## config.mk

```make
export PLATFORM = ihp-sg13g2
export DESIGN_NAME = control_flow_unit_l6_flat
export DESIGN_NICKNAME = d
export VERILOG_FILES = /design/src/rtl/control_flow_unit_l6_if.sv /design/src/rtl/control_flow_unit_l6.sv /design/src/flat_wrapper.sv
export SDC_FILE = /design/constraint.sdc
export NUM_CORES = 1
export LEC_CHECK = 0
export BUFFER_PORTS_ARGS = -buffer_cell sg13g2_buf_2
export CAP_MARGIN = 20
export CELL_PAD_IN_SITES_DETAIL_PLACEMENT = 0
export CELL_PAD_IN_SITES_GLOBAL_PLACEMENT = 1
export CORE_MARGIN = 20
export CORE_UTILIZATION = 45
export DETAILED_ROUTE_END_ITERATION = 8
export PLACE_DENSITY_LB_ADDON = 0.25
export SYNTH_ARGS = -nofsm -noshare
export SYNTH_HDL_FRONTEND = slang
export SYNTH_SLANG_ARGS = --single-unit
export TNS_END_PERCENT = 100
```

## constraint.sdc

```tcl
create_clock -name clk -period 6.03 [get_ports clk]
set_input_delay 0.603 -clock clk [delete_from_list [all_inputs] [get_ports clk]]
set_output_delay 0.603 -clock clk [all_outputs]
set_load 0.02 [all_outputs]
```

## src/rtl/control_flow_unit_l6_if.sv

```systemverilog
// Micro-op encoding and the D->X / X->W / squash bundle for the control-flow execute unit.
// master = upstream/downstream environment view, slave = execute unit view.
package control_flow_unit_l6_pkg;
  typedef enum logic [3:0] {
    OP_NOP  = 4'd0,
    OP_ADD  = 4'd1,
    OP_BEQ  = 4'd2,
    OP_BNE  = 4'd3,
    OP_BLT  = 4'd4,
    OP_BGE  = 4'd5,
    OP_BLTU = 4'd6,
    OP_BGEU = 4'd7,
    OP_JAL  = 4'd8,
    OP_JALR = 4'd9
  } rv_uop;
endpackage

interface control_flow_unit_l6_if #(
  parameter int p_seq_num_bits   = 5,
  parameter int p_phys_addr_bits = 6
);
  import control_flow_unit_l6_pkg::*;

  logic                        D_val, D_rdy;
  logic [31:0]                 D_pc, D_op1, D_op2, D_op3;
  logic [p_seq_num_bits-1:0]   D_seq_num;
  logic [4:0]                  D_waddr;
  rv_uop                       D_uop;
  logic [p_phys_addr_bits-1:0] D_preg, D_ppreg;

  logic                        W_val, W_rdy;
  logic [31:0]                 W_pc, W_wdata;
  logic [p_seq_num_bits-1:0]   W_seq_num;
  logic [4:0]                  W_waddr;
  logic                        W_wen;
  logic [p_phys_addr_bits-1:0] W_preg, W_ppreg;

  logic                        squash_val;
  logic [31:0]                 squash_target;
  logic [p_seq_num_bits-1:0]   squash_seq_num;

  modport master (
    output D_val, D_pc, D_op1, D_op2, D_op3, D_seq_num, D_waddr, D_uop, D_preg, D_ppreg,
    input  D_rdy,
    input  W_val, W_pc, W_wdata, W_seq_num, W_waddr, W_wen, W_preg, W_ppreg,
    output W_rdy,
    input  squash_val, squash_target, squash_seq_num
  );

  modport slave (
    input  D_val, D_pc, D_op1, D_op2, D_op3, D_seq_num, D_waddr, D_uop, D_preg, D_ppreg,
    output D_rdy,
    output W_val, W_pc, W_wdata, W_seq_num, W_waddr, W_wen, W_preg, W_ppreg,
    input  W_rdy,
    output squash_val, squash_target, squash_seq_num
  );
endinterface

```

## src/rtl/control_flow_unit_l6.sv

```systemverilog
// Control-flow execute unit: in-order op queue, branch/jump resolution at the head,
// one squash pulse per redirecting op, link value to writeback.
module control_flow_unit_l6
  import control_flow_unit_l6_pkg::*;
#(
  parameter int p_seq_num_bits   = 5,
  parameter int p_phys_addr_bits = 6,
  parameter int p_depth          = 2
) (
  input logic clk,
  input logic rst,
  control_flow_unit_l6_if.slave io
);
  localparam int PW = (p_depth > 1) ? $clog2(p_depth) : 1;
  localparam int CW = $clog2(p_depth + 1);

  typedef struct packed {
    logic [31:0]                 pc, op1, op2, op3;
    logic [p_seq_num_bits-1:0]   seq_num;
    logic [4:0]                  waddr;
    rv_uop                       uop;
    logic [p_phys_addr_bits-1:0] preg, ppreg;
  } entry_t;

  entry_t              q [p_depth];
  logic [p_depth-1:0]  vld;
  logic [PW-1:0]       head, tail;
  logic [CW-1:0]       count;
  logic                sent;
  logic                d_xfer, w_xfer, full, redirect, wen;
  logic [31:0]         target;
  entry_t              h;

  // Explicit wrap so non-power-of-two depths work.
  function automatic logic [PW-1:0] nxt(input logic [PW-1:0] p);
    return (p == PW'(p_depth - 1)) ? '0 : p + PW'(1);
  endfunction

  assign h      = q[head];
  assign full   = (count == CW'(p_depth));
  assign w_xfer = io.W_val & io.W_rdy;
  assign d_xfer = io.D_val & io.D_rdy;

  assign io.D_rdy = ~full | w_xfer;
  assign io.W_val = vld[head];

  always_comb begin
    redirect = 1'b0;
    wen      = 1'b0;
    target   = h.pc + h.op3;
    case (h.uop)
      OP_BEQ:  redirect = (h.op1 == h.op2);
      OP_BNE:  redirect = (h.op1 != h.op2);
      OP_BLT:  redirect = ($signed(h.op1) <  $signed(h.op2));
      OP_BGE:  redirect = ($signed(h.op1) >= $signed(h.op2));
      OP_BLTU: redirect = (h.op1 <  h.op2);
      OP_BGEU: redirect = (h.op1 >= h.op2);
      OP_JAL:  wen = 1'b1;
      OP_JALR: begin
        redirect = 1'b1;
        wen      = 1'b1;
        target   = (h.op1 + h.op3) & ~32'h1;
      end
      default: ;
    endcase
  end

  assign io.W_pc           = h.pc;
  assign io.W_wdata        = h.pc + 32'd4;
  assign io.W_seq_num      = h.seq_num;
  assign io.W_waddr        = h.waddr;
  assign io.W_wen          = wen;
  assign io.W_preg         = h.preg;
  assign io.W_ppreg        = h.ppreg;
  assign io.squash_val     = io.W_val & redirect & ~sent;
  assign io.squash_target  = target;
  assign io.squash_seq_num = h.seq_num;

  // Payload storage carries no reset; validity is tracked separately.
  always_ff @(posedge clk) begin
    if (d_xfer)
      q[tail] <= '{pc: io.D_pc, op1: io.D_op1, op2: io.D_op2, op3: io.D_op3,
                   seq_num: io.D_seq_num, waddr: io.D_waddr, uop: io.D_uop,
                   preg: io.D_preg, ppreg: io.D_ppreg};
  end

  always_ff @(posedge clk or negedge rst) begin
    if (!rst) begin
      head  <= '0;
      tail  <= '0;
      count <= '0;
      vld   <= '0;
      sent  <= 1'b0;
    end else begin
      // Clear before set: on a full-queue bypass head==tail and the slot is refilled.
      if (w_xfer) begin
        vld[head] <= 1'b0;
        head      <= nxt(head);
      end
      if (d_xfer) begin
        vld[tail] <= 1'b1;
        tail      <= nxt(tail);
      end
      case ({d_xfer, w_xfer})
        2'b10:   count <= count + CW'(1);
        2'b01:   count <= count - CW'(1);
        default: ;
      endcase
      if (w_xfer)             sent <= 1'b0;
      else if (io.squash_val) sent <= 1'b1;
    end
  end
endmodule

```

## src/flat_wrapper.sv

```systemverilog
// flat-port wrapper written by rule: the top's interface ports become plain ports
module control_flow_unit_l6_flat import control_flow_unit_l6_pkg::*;
#(
  parameter int p_seq_num_bits   = 5,
  parameter int p_phys_addr_bits = 6,
  parameter int p_depth          = 2
)
  (clk, rst, io_D_val, io_D_pc, io_D_op1, io_D_op2, io_D_op3, io_D_seq_num, io_D_waddr, io_D_uop, io_D_preg, io_D_ppreg, io_D_rdy, io_W_val, io_W_pc, io_W_wdata, io_W_seq_num, io_W_waddr, io_W_wen, io_W_preg, io_W_ppreg, io_W_rdy, io_squash_val, io_squash_target, io_squash_seq_num);
  control_flow_unit_l6_if #(.p_seq_num_bits(p_seq_num_bits), .p_phys_addr_bits(p_phys_addr_bits)) io_i ();
  input logic clk;
  input logic rst;
  input wire logic [$bits(io_i.D_val)-1:0] io_D_val;
  input wire logic [$bits(io_i.D_pc)-1:0] io_D_pc;
  input wire logic [$bits(io_i.D_op1)-1:0] io_D_op1;
  input wire logic [$bits(io_i.D_op2)-1:0] io_D_op2;
  input wire logic [$bits(io_i.D_op3)-1:0] io_D_op3;
  input wire logic [$bits(io_i.D_seq_num)-1:0] io_D_seq_num;
  input wire logic [$bits(io_i.D_waddr)-1:0] io_D_waddr;
  input wire logic [$bits(io_i.D_uop)-1:0] io_D_uop;
  input wire logic [$bits(io_i.D_preg)-1:0] io_D_preg;
  input wire logic [$bits(io_i.D_ppreg)-1:0] io_D_ppreg;
  output wire logic [$bits(io_i.D_rdy)-1:0] io_D_rdy;
  output wire logic [$bits(io_i.W_val)-1:0] io_W_val;
  output wire logic [$bits(io_i.W_pc)-1:0] io_W_pc;
  output wire logic [$bits(io_i.W_wdata)-1:0] io_W_wdata;
  output wire logic [$bits(io_i.W_seq_num)-1:0] io_W_seq_num;
  output wire logic [$bits(io_i.W_waddr)-1:0] io_W_waddr;
  output wire logic [$bits(io_i.W_wen)-1:0] io_W_wen;
  output wire logic [$bits(io_i.W_preg)-1:0] io_W_preg;
  output wire logic [$bits(io_i.W_ppreg)-1:0] io_W_ppreg;
  input wire logic [$bits(io_i.W_rdy)-1:0] io_W_rdy;
  output wire logic [$bits(io_i.squash_val)-1:0] io_squash_val;
  output wire logic [$bits(io_i.squash_target)-1:0] io_squash_target;
  output wire logic [$bits(io_i.squash_seq_num)-1:0] io_squash_seq_num;
  assign io_i.D_val = io_D_val;
  assign io_i.D_pc = io_D_pc;
  assign io_i.D_op1 = io_D_op1;
  assign io_i.D_op2 = io_D_op2;
  assign io_i.D_op3 = io_D_op3;
  assign io_i.D_seq_num = io_D_seq_num;
  assign io_i.D_waddr = io_D_waddr;
  assign io_i.D_uop = io_D_uop;
  assign io_i.D_preg = io_D_preg;
  assign io_i.D_ppreg = io_D_ppreg;
  assign io_D_rdy = io_i.D_rdy;
  assign io_W_val = io_i.W_val;
  assign io_W_pc = io_i.W_pc;
  assign io_W_wdata = io_i.W_wdata;
  assign io_W_seq_num = io_i.W_seq_num;
  assign io_W_waddr = io_i.W_waddr;
  assign io_W_wen = io_i.W_wen;
  assign io_W_preg = io_i.W_preg;
  assign io_W_ppreg = io_i.W_ppreg;
  assign io_i.W_rdy = io_W_rdy;
  assign io_squash_val = io_i.squash_val;
  assign io_squash_target = io_i.squash_target;
  assign io_squash_seq_num = io_i.squash_seq_num;
  control_flow_unit_l6 #(.p_seq_num_bits(p_seq_num_bits), .p_phys_addr_bits(p_phys_addr_bits), .p_depth(p_depth)) u_core (.clk(clk), .rst(rst), .io(io_i));
endmodule
```

==> results.txt, run 1 <==
The worst hold path belongs to the class flip-flop to flip-flop. The area growth from synthesis to layout is 16.8%. The hold buffer count at CTS came out at 0.

The final antenna diode count came out at 0. Summing the areas of all and, or, nand and nor instances in the mapped netlist gives 12.5% of the synthesized area. Clock-pin slew was measured on the worst setup and hold paths at about 30 ps. The total clock sinks is roughly 320. The post-route worst setup slack came out at between 1000 and 1500 ps. The starting density of the core came out at 46.2%. The post-synthesis sequential area ratio is between 40 and 50%. STA classifies the critical path startpoint as a flip-flop.

The per-cell via count in the routed design came out at 5.78. The clock tree from TritonCTS is done. The post-route netlist has 13.9% of its cells at a drive strength greater than 1. The overall die width is 319 µm. The most used flip-flop cell after synthesis is sg13g2_dfrbpq_1. The hold violation count in the final report came to 0.

Data on the critical path arrives at its endpoint at between 4000 and 5000 ps. The leading area contributor after synthesis is sg13g2_dfrbpq_1. At the worst endpoint, the required time is approximately 5400 ps. The layout net count is 2652.

No sink is reached through more buffers than the 3 on the longest clock path. After synthesis, the largest family of logic cells by area is multiplexers. The tree is rooted in a sg13g2_buf_16.

The number of global-route vias before repair came out at 15300. The area fraction in compound gates after synthesis came out at under 10%. The end-of-flow core utilization is 53.9%. In the post-synthesis netlist, the biggest area contributors are sg13g2_dfrbpq_1 44%, sg13g2_mux2_1 22%, sg13g2_xnor2_1 4.0%, sg13g2_buf_1 3.3%, sg13g2_o21ai_1 3.0%. The final routed wirelength across all metal layers came out at approximately 72 mm. The share of the clock period used by the worst path after layout is approximately four fifths.

The overall die height is ~320 µm. The Yosys warning count came out at 1. The pre-CTS worst setup slack came out at around 1500 ps.

The global routing usage summed across all routing layers came out at 9.13%. The number of antenna violations at the first check in global routing came out at 0. Dividing the detail-routed wire length by the instance count gives around 29 µm. The reported max-cap violation count is 0. The first-pass GRT wire length is 110 mm.

STA classifies the critical path endpoint as an output port. The number of max-fanout violations in the final report came to 0. The core region area came out at 75600 µm².

The number of well taps came out at 0. The area of all placed cells without fillers is 40800 µm². The final setup skew is 9.23 ps.

The worst slew margin relative to its limit came out at 80.2%. The category of the most critical setup path is flip-flop to output port. The highest attainable clock frequency is 204 MHz. The via total after detailed routing is 14400. Among all cell types in the netlist, the one instantiated most often is sg13g2_mux2_1.

TritonCTS created 49 clock buffers. For the pin with the worst max-slew slack, the measured transition is 497 ps. The number of slew-limit violations in the final report came out at 0. The post-detailed-placement cell area is ~39000 µm².

The flip-flop and latch count after synthesis came out at 315. In the routed design, unresolved DRC markers number 0. Summing all flip-flop and latch instances after layout gives 15400 µm².

The floorplan has 72 rows. The number of instances in the synthesized netlist is 1963. The average size of a mapped cell came out at 17.8 µm².

Entering global routing, the biggest net connects 9 pins. The largest fanout on the critical path is 8. The final-layout fill cell count is 4176. The clock network latency to the later pin of the worst-skew pair came out at around 280 ps. In this run the remaining antenna-violating nets after routing total 0. The final total negative setup slack came out at 0 ps.

The number of gates resized after CTS came out at 0. The total of endpoints with negative setup slack in the final report came out at 0. The flow ran to the end, and the final reports show no timing, DRC or antenna violations. The clock period minus worst slack came out at slightly below 5000 ps. After legalization and detailed placement, the total HPWL measured 59.0 mm. The netlist area before placement is approximately 35000 µm². During I/O placement, the number of pins put on the boundary was 285. The detailed router's first-iteration violation count is 546. The overall overflow remaining after global route is 0. Before antenna repair, the detailed router went through 4 iterations. The level count of the clock H-tree came out at 3. In the synthesized netlist, mux cells make up 22.4% of the area. The share of Yosys cell area claimed by the top area cell type came out at 44.2%. Post-CTS timing repair inserted 0 buffers for setup. The quantity of I/O buffers inserted on ports came out at 284. The area enclosed by the die boundary came out at between 100000 and 150000 µm².

The number of unique standard cell types used by synthesis came out at 38. The multi-input combinational cells in the finished layout cover a total of 17200 µm². The final weighted congestion of routability-driven global placement is around 0.54. Ranked by instance count, the synthesized netlist is headed by 431 x sg13g2_mux2_1, 315 x sg13g2_dfrbpq_1, 159 x sg13g2_buf_1. Summing the areas of all xor and xnor instances in the mapped netlist gives under 10% of the synthesized area. Setup repair after global routing left no endpoint under its margin.
-- through the flow --
stage | instances | hold WS (ps)
after floorplan | 2270 | 272
after global placement | 2443 | 285
after detailed placement | 2443 | 294
after CTS | 2493 | 311
after global routing | 2493 | 320
final | 2493 | 310
-- kinds of logic (layout without fill, tap and decap cells) --
family / Yosys count / count (layout)
muxes: 431 / 431
and+or+nand+nor: 501 / 501
AOI/OAI and AO/OA: 294 / 294
buffers and inverters: 276 / 499
xor gates and xnor gates: 145 / 145
DFF: 315 / 315
other: 1 / 308
-- area by class of cell --
class | instances | area share (%)
Inverter | 57 | 0.765
Clock buffer | 50 | 5.56
Tie cell | 308 | 5.48
Multi-Input combinational cell | 1371 | 42.1
Timing Repair Buffer | 392 | 8.24
Sequential cell | 315 | 37.8
-- routing by layer --
layer / up-vias / global-route usage, % / routed length, µm
Metal2: 6523 / 22.2 / 39000
Metal4: 2 / 0 / 819
Metal3: 167 / 15.1 / 32500
Metal5: - / 0 / 4
Metal1: 7708 / - / -
-- state kept, by name, summed over array words and instances, names as in the netlist --
| signal | cells |
|---|---|
| u_core.head | 1 |
| u_core.sent | 1 |
| u_core.tail | 1 |
| u_core.q | 308 |
| u_core.count | 2 |
| u_core.vld | 2 |
-- placed cells by master (no fill, tap or decap), drive strengths merged, types with 57 or more instances in the layout --
master,instances
buf,442
mux2,431
dfrbpq,315
tiehi,308
o21ai,117
a21oi,113
nor2,110
nand2,109
xnor2,96
inv,57
-- final timing paths --
path / startpoint / end / cells past startpoint / slack [ps]
setup / recovery: u_core.head / io_squash_target[30] / 23 / 1120
hold / removal: u_core.count[0] / u_core.count[0] / 1 / 310
setup reg to reg: u_core.head / u_core.sent / 20 / 2780
hold reg to reg: u_core.count[0] / u_core.count[0] / 1 / 310
max in group asynchronous: rst / u_core.vld[1] / 1 / 5400
min in group asynchronous: rst / u_core.head / 1 / 610
-- critical path: stages, from the launching register on --
cell,delay [ps]
sg13g2_dfrbpq_1,210
sg13g2_buf_1,220
sg13g2_buf_1,220
sg13g2_buf_1,190
sg13g2_buf_1,160
sg13g2_buf_1,190
sg13g2_mux2_1,220
sg13g2_inv_1,130
sg13g2_nor2_1,80
sg13g2_a22oi_1,160
sg13g2_o21ai_1,190
sg13g2_a21oi_1,100
sg13g2_o21ai_1,110
sg13g2_nand4_1,450
sg13g2_o21ai_1,160
sg13g2_nand4_1,180
sg13g2_nand4_1,110
sg13g2_a22oi_1,160
sg13g2_nand3b_1,170
sg13g2_nand3_1,110
sg13g2_xnor2_1,100
sg13g2_mux2_1,120
sg13g2_xnor2_1,140
sg13g2_buf_2,150
Power of run 1 is left out: the tool's default activity adds up to more than one toggle a clock period on the data nets, which glitch-free logic cannot reach.
==> inputs of run 2 (changes only) <==
==> constraint.sdc (replaced) <==
create_clock -name clk -period 4.8 [get_ports clk]
set_input_delay 0.48 -clock clk [delete_from_list [all_inputs] [get_ports clk]]
set_output_delay 0.48 -clock clk [all_outputs]
set_load 0.02 [all_outputs]
==> results.txt, run 2 (same netlist as run 1, synthesis figures left out) <==
For this block, wires on Metal2 add up to a little under 40 mm. The number of slew-limit violations in the final report was 0. The core region area came out at 75600 µm². The wire length per cell after detailed routing came out at between 20 and 30 µm. The pre-antenna-repair detailed-routing pass consisted of 5 iterations. The path type of the worst min-delay path is flip-flop to flip-flop. Counting along the longest clock path gives a buffer depth of 3. The transition time at the pin with the least slew margin is between 500 and 600 ps.

The tree is rooted in a sg13g2_buf_16. The clock network latency to the later pin of the worst-skew pair came out at 270 ps. The pre-CTS worst setup slack came out at 541 ps. The number of antenna violations at the first check in global routing came out at 0. The layout net count is between 2000 and 3000. The total of endpoints with negative setup slack in the final report is 0. The clock period minus worst slack is around 4400 ps. The synthesis-to-finish area growth came out at 17.1%. Leaving out fill and tap cells, the most frequent cell in the layout is sg13g2_mux2_1. Max-cap violations in this run came to 0. The largest registers in the layout are u_core.q x308, u_core.count x2, u_core.vld x2. More flip-flops sit in one register than any other, and that register is u_core.q. The hold buffer count at CTS came out at 0. The flow ran to the end, and the final reports show no timing, DRC or antenna violations.

The die covers ~100000 µm². The overall overflow remaining after global route is 0. The pin count of the biggest net entering global routing is 9. In the finished design, the share of the clock period the worst path needs comes to 91.7%.

The HPWL after detailed placement is 59.9 mm. The first global-routing pass estimated 110 mm of wire. The final antenna diode count came out at 0. The clock input transition at the sequential cells of the worst setup and hold paths came out at 30 ps. The number of cells after detailed placement came out at around 2400. The flow inserted 0 tap cells.

Leaving out fill and tap cells, the most frequent cells in the layout are 431 x sg13g2_mux2_1, 315 x sg13g2_dfrbpq_1, 308 x sg13g2_tiehi, 291 x sg13g2_buf_2, 117 x sg13g2_o21ai_1. The kind of start point of the critical path is a flip-flop. After detailed routing, the number of remaining DRC violations is 0. The quantity of I/O buffers inserted on ports is 284. The capturing element type of the critical path is an output port. The final non-filler cell total is 2500. The share of layout cells above drive strength 1 is 14.2%. The required time of the worst setup path came out at 4320 ps.

The category of the most critical setup path is flip-flop to output port. The highest attainable clock frequency is between 200 and 250 MHz. The overall die width came out at 319 µm. The final routed wirelength across all metal layers came out at 73.2 mm. In this run the core area contains 72 standard-cell rows. The placed instances occupy a cell area of between 30000 and 40000 µm². The final setup skew is 9.10 ps. In the global route stage, overall resource usage came out at 9.24%.

The final weighted congestion of routability-driven global placement is about 0.54. Once detail routing completed, the nets flagged for antenna violations numbered 0. The total clock sinks came out at around 320. The hold violation count in the final report is 0. The Metal4 wire length came out at 1.28 mm. STA puts the critical path data arrival time at 3920 ps. The overall die height is 319 µm. In the detailed route, the total length drawn on Metal3 is about 33 mm. The starting density of the core is between 40% and 50%. The post-route worst setup slack came out at 400 ps. The detailed router placed 14300 vias in this run.

The largest fanout on the critical path came out at 8. The filler cells instantiated in the layout total 4143. The register with the most flip-flops in the layout has 308 of them.

The area of all placed cells without fillers came out at 40900 µm². The number of placed I/O pins came out at approximately 290. The detailed router's first-iteration violation count came out at 600. The per-cell via count in the routed design came out at 5.73. The clock tree from TritonCTS is done.

The number of global-route vias before repair came out at 15400. The level count of the clock H-tree is 3. In this run the tightest slew margin relative to its limit is between 70% and 80%.

Clock tree synthesis inserted a total of 49 buffers. The number of max-fanout violations in the final report is 0.
-- run 2: cell type report --
cell class / count / area (µm²) / share of cell area (%)
multi-input cells: 1371 / 17200 / 42.0
flip-flops and latches: 315 / 15400 / 37.8
repair buffers: 399 / 3440 / 8.41
clock buffers: 50 / 2270 / 5.55
tie cells: 308 / 2240 / 5.47
inverters: 57 / 312 / 0.764
-- run 2: final timing paths --
kind / slack (ps) / depth (start not counted) / start / end
min: 300 / 1 / u_core.count[1] / u_core.count[1]
min reg2reg: 300 / 1 / u_core.count[1] / u_core.count[1]
min in group asynchronous: 500 / 1 / rst / u_core.sent
max reg2reg: 1120 / 15 / u_core.head / u_core.q[1][103]
max: 400 / 24 / u_core.head / io_squash_target[30]
max in group asynchronous: 4280 / 1 / rst / u_core.vld[1]
-- run 2: through the flow --
stage | setup TNS, ps | utilization, % | hold slack (ps)
2_1_floorplan | 0 | - | 272
3_3_place_gp | 0 | 51.0 | 285
3_5_place_dp | 0 | 51.0 | 294
4_1_cts | 0 | 54.0 | 303
5_1_grt | -3.69 | 54.0 | 320
6_report | 0 | 54.0 | 302
-- run 2: what timing repair did --
| item | CTS | global route |
|---|---|---|
| gates resized for setup | 0 | 1 |
| hold endpoints to repair | 0 | 0 |
| endpoints found under the setup margin | 0 | 5 |
| setup buffers | 0 | 5 |
-- run 2: metal layers --
metal | global-route usage [%] | vias to the layer above | part of all wire [%]
Metal1 | - | 7715 | -
Metal2 | 22.6 | 6449 | 54
Metal4 | 0.0582 | 2 | 1.8
Metal5 | 0 | - | 0.0082
Metal3 | 15.1 | 171 | 45
-- run 2: critical path, stage by stage (launching register included) --
cell and delay [ps]:
sg13g2_dfrbpq_1 210, sg13g2_buf_2 160, sg13g2_buf_2 160, sg13g2_buf_1 180, sg13g2_buf_1 210, sg13g2_mux2_1 280, sg13g2_inv_1 130, sg13g2_nor2_1 60
sg13g2_a22oi_1 200, sg13g2_o21ai_1 120, sg13g2_a22oi_1 170, sg13g2_nand4_1 150, sg13g2_nand4_1 80, sg13g2_buf_4 120, sg13g2_a21oi_1 60, sg13g2_o21ai_1 140
sg13g2_nand4_1 180, sg13g2_a22oi_1 110, sg13g2_buf_2 130, sg13g2_nand3b_1 90, sg13g2_nand3_1 150, sg13g2_xnor2_1 130, sg13g2_mux2_1 130, sg13g2_xnor2_1 120
sg13g2_buf_2 140
Power of run 2 is left out for the same reason.
==> inputs of run 3 (changes only) <==
--- a/config.mk
+++ b/config.mk
@@ -13,6 +13,7 @@
 export CORE_UTILIZATION = 45
 export DETAILED_ROUTE_END_ITERATION = 8
 export PLACE_DENSITY_LB_ADDON = 0.25
+export RECOVER_POWER = 100
 export SYNTH_ARGS = -nofsm -noshare
 export SYNTH_HDL_FRONTEND = slang
 export SYNTH_SLANG_ARGS = --single-unit
==> results.txt, run 3 (same netlist as run 1, synthesis figures left out) <==
The flow ran to the end, and the final reports show no timing, DRC or antenna violations. The first-pass GRT wire length is between 100 and 150 mm. The total area of multi-input combinational cells is around 17000 µm². The total overflow left after global routing is 0. In this design, the stage delay of the slowest critical-path cell is 270 ps.

The register with the most flip-flops in the layout has 308 of them. The required time of the worst setup path came out at 4320 ps. The overall die height is 319 µm.

The transition time at the pin with the least slew margin is 564 ps. The final setup skew is 7.88 ps. The hold buffer count at CTS came out at 0.

The number of antenna violations at the first check in global routing is 0. The overall die width came out at around 320 µm. The layout net count came out at about 2700. The detailed router's first-iteration violation count came out at 614. The final antenna diode count came out at 0.

The total of endpoints with negative setup slack in the final report came out at 0. The worst slew margin relative to its limit came out at 77.5%. The arrival time of data at the critical path endpoint is a little under 4000 ps.

The min-delay analysis places its worst path in the category flip-flop to flip-flop. TritonCTS created between 40 and 50 clock buffers. Fill cells in the final layout number 4178. The floorplan has between 70 and 80 rows. The via total after detailed routing came out at approximately 14000. The largest registers in the layout are u_core.q x308, u_core.count x2, u_core.vld x2. The library cells used most frequently in the layout, excluding fill and tap cells, are 431 x sg13g2_mux2_1, 315 x sg13g2_dfrbpq_1, 308 x sg13g2_tiehi, 224 x sg13g2_buf_1, 173 x sg13g2_buf_2. The hold violation count in the final report came out at 0. The number of slew-limit violations in the final report came out at 0.

The final routed wirelength across all metal layers came out at ~73 mm. TritonCTS built the clock tree. More flip-flops sit in one register than any other, and that register is u_core.q. Port buffering added 284 buffers. The largest fanout on the critical path is 8. The capturing element type of the critical path is an output port. The cell sitting at the root of the clock tree is a sg13g2_buf_16. The clock passes through at most 3 buffers. After layout, the worst path uses 91.4% of the clock period. The reported max-cap violation count came out at 0. The pin count of the biggest net entering global routing came out at 9. The post-route netlist has 9.48% of its cells at a drive strength greater than 1.

The post-route DRC violation count is 0. The kind of start point of the critical path is a flip-flop. The core region area came out at 75600 µm².

The number of well taps is 0. The category of the most critical setup path is flip-flop to output port. The starting density of the core came out at between 40 and 50%. The final weighted congestion of routability-driven global placement came out at 0.540. The slowest stage of the critical path is the sg13g2_mux2_1 cell. The number of global-route vias before repair came out at 15400. Setup total negative slack on the finished layout was measured at 0 ps. After detailed routing, the average wire length per cell comes to 29.2 µm. The total clock sinks is 315. The floorplan step defined a die boundary enclosing 101000 µm². Leaving out fill and tap cells, the most frequent cell in the layout is sg13g2_mux2_1. The number of max-fanout violations in the final report is 0. The tightest hold path in the finished design has a slack of 302 ps. The number of placed I/O pins is 285. The detailed placer's ending HPWL came out at 59.9 mm. Using the TritonRoute via totals, the vias-per-cell ratio works out to 5.74. The remaining number of nets flagged by the antenna check after routing is 0. Registers take 15400 µm².

The cell repeated most along the worst path is sg13g2_buf_2. The synthesis-to-finish area growth is 16.4%. The clock network latency to the later pin of the worst-skew pair came out at 270 ps.

The level count of the clock H-tree is 3. The highest attainable clock frequency is 228 MHz. Global routing used 9.24% of the available tracks across all layers.

The clock period minus worst slack came out at 4390 ps. Once placement completed, the tool counted placed cells totaling between 2000 and 2500. The count of TritonRoute iterations in the first routing pass came out at 5. After clock tree synthesis, the clock-pin slew on the worst setup and hold paths is 30 ps. Traced cell by cell, the critical path runs through buf_2 -> buf_2 -> buf_1 -> buf_1 -> mux2_1 -> inv_1 -> nor2_1 -> a22oi_1 -> o21ai_1 -> a22oi_1 -> nand4_1 -> nand4_1 -> buf_4 -> a21oi_1 -> o21ai_1 -> nand4_1 -> a22oi_1 -> buf_2 -> nand3b_1 -> nand3_1 -> xnor2_1 -> mux2_1 -> xnor2_1 -> buf_2. The count of cells in the finished layout, fillers not included, comes to 2500.
## run 3: cell count changes in the layout (fill, tap and decap cells not counted)
cell | previous run | this run
sg13g2_buf_1 | 106 | 224
sg13g2_buf_2 | 291 | 173
## run 3: per-layer routing
layer	wire length, µm	track usage, %	vias to the layer above
Metal4	1300	0.0582	0
Metal5	0	0	-
Metal2	38900	22.6	6475
Metal3	32800	15.1	153
Metal1	-	-	7724
## run 3: worst max-delay path, delay by kind of cell, from the launching register on
kind,cells,cell delay (ps)
AO/OA/AOI/OAI,6,800
XOR/XNOR,2,250
buffers and inverters,8,1240
flip-flops,1,210
multiplexers,2,400
AND/OR/NAND/NOR,6,710
## run 3: final timing paths
check	from	end	slack [ps]	cells after the start
min in group asynchronous	rst	u_core.sent	630	1
max in group asynchronous	rst	u_core.vld[1]	4150	1
min reg2reg	u_core.count[1]	u_core.count[1]	300	1
max	u_core.head	io_squash_target[30]	410	24
max reg2reg	u_core.head	u_core.q[1][103]	1030	15
min	u_core.count[1]	u_core.count[1]	300	1
## run 3: area by class of cell
type	count	area share, %
multi-input combinational	1371	42.3
clock buffer	50	5.58
tie	308	5.50
sequential	315	38.0
inverter	57	0.768
timing repair buffer	399	7.93
## run 3: what timing repair did
| action | 4_1_cts | 5_1_grt |
|---|---|---|
| setup buffers | 0 | 5 |
| setup endpoints to repair | 0 | 5 |
| gates resized for setup | 0 | 1 |
## run 3: per-stage QoR
| stage | utilization, % | instance area [µm²] | setup WS (ps) |
|---|---|---|---|
| 2_1_floorplan | - | 37100 | 1540 |
| 3_3_place_gp | 51.0 | 38500 | 589 |
| 3_5_place_dp | 51.0 | 38500 | 541 |
| 4_1_cts | 54.0 | 40800 | 158 |
| 5_1_grt | 53.7 | 40700 | -2.92 |
| 6_report | 53.7 | 40700 | 414 |
Power of run 3 is left out for the same reason.
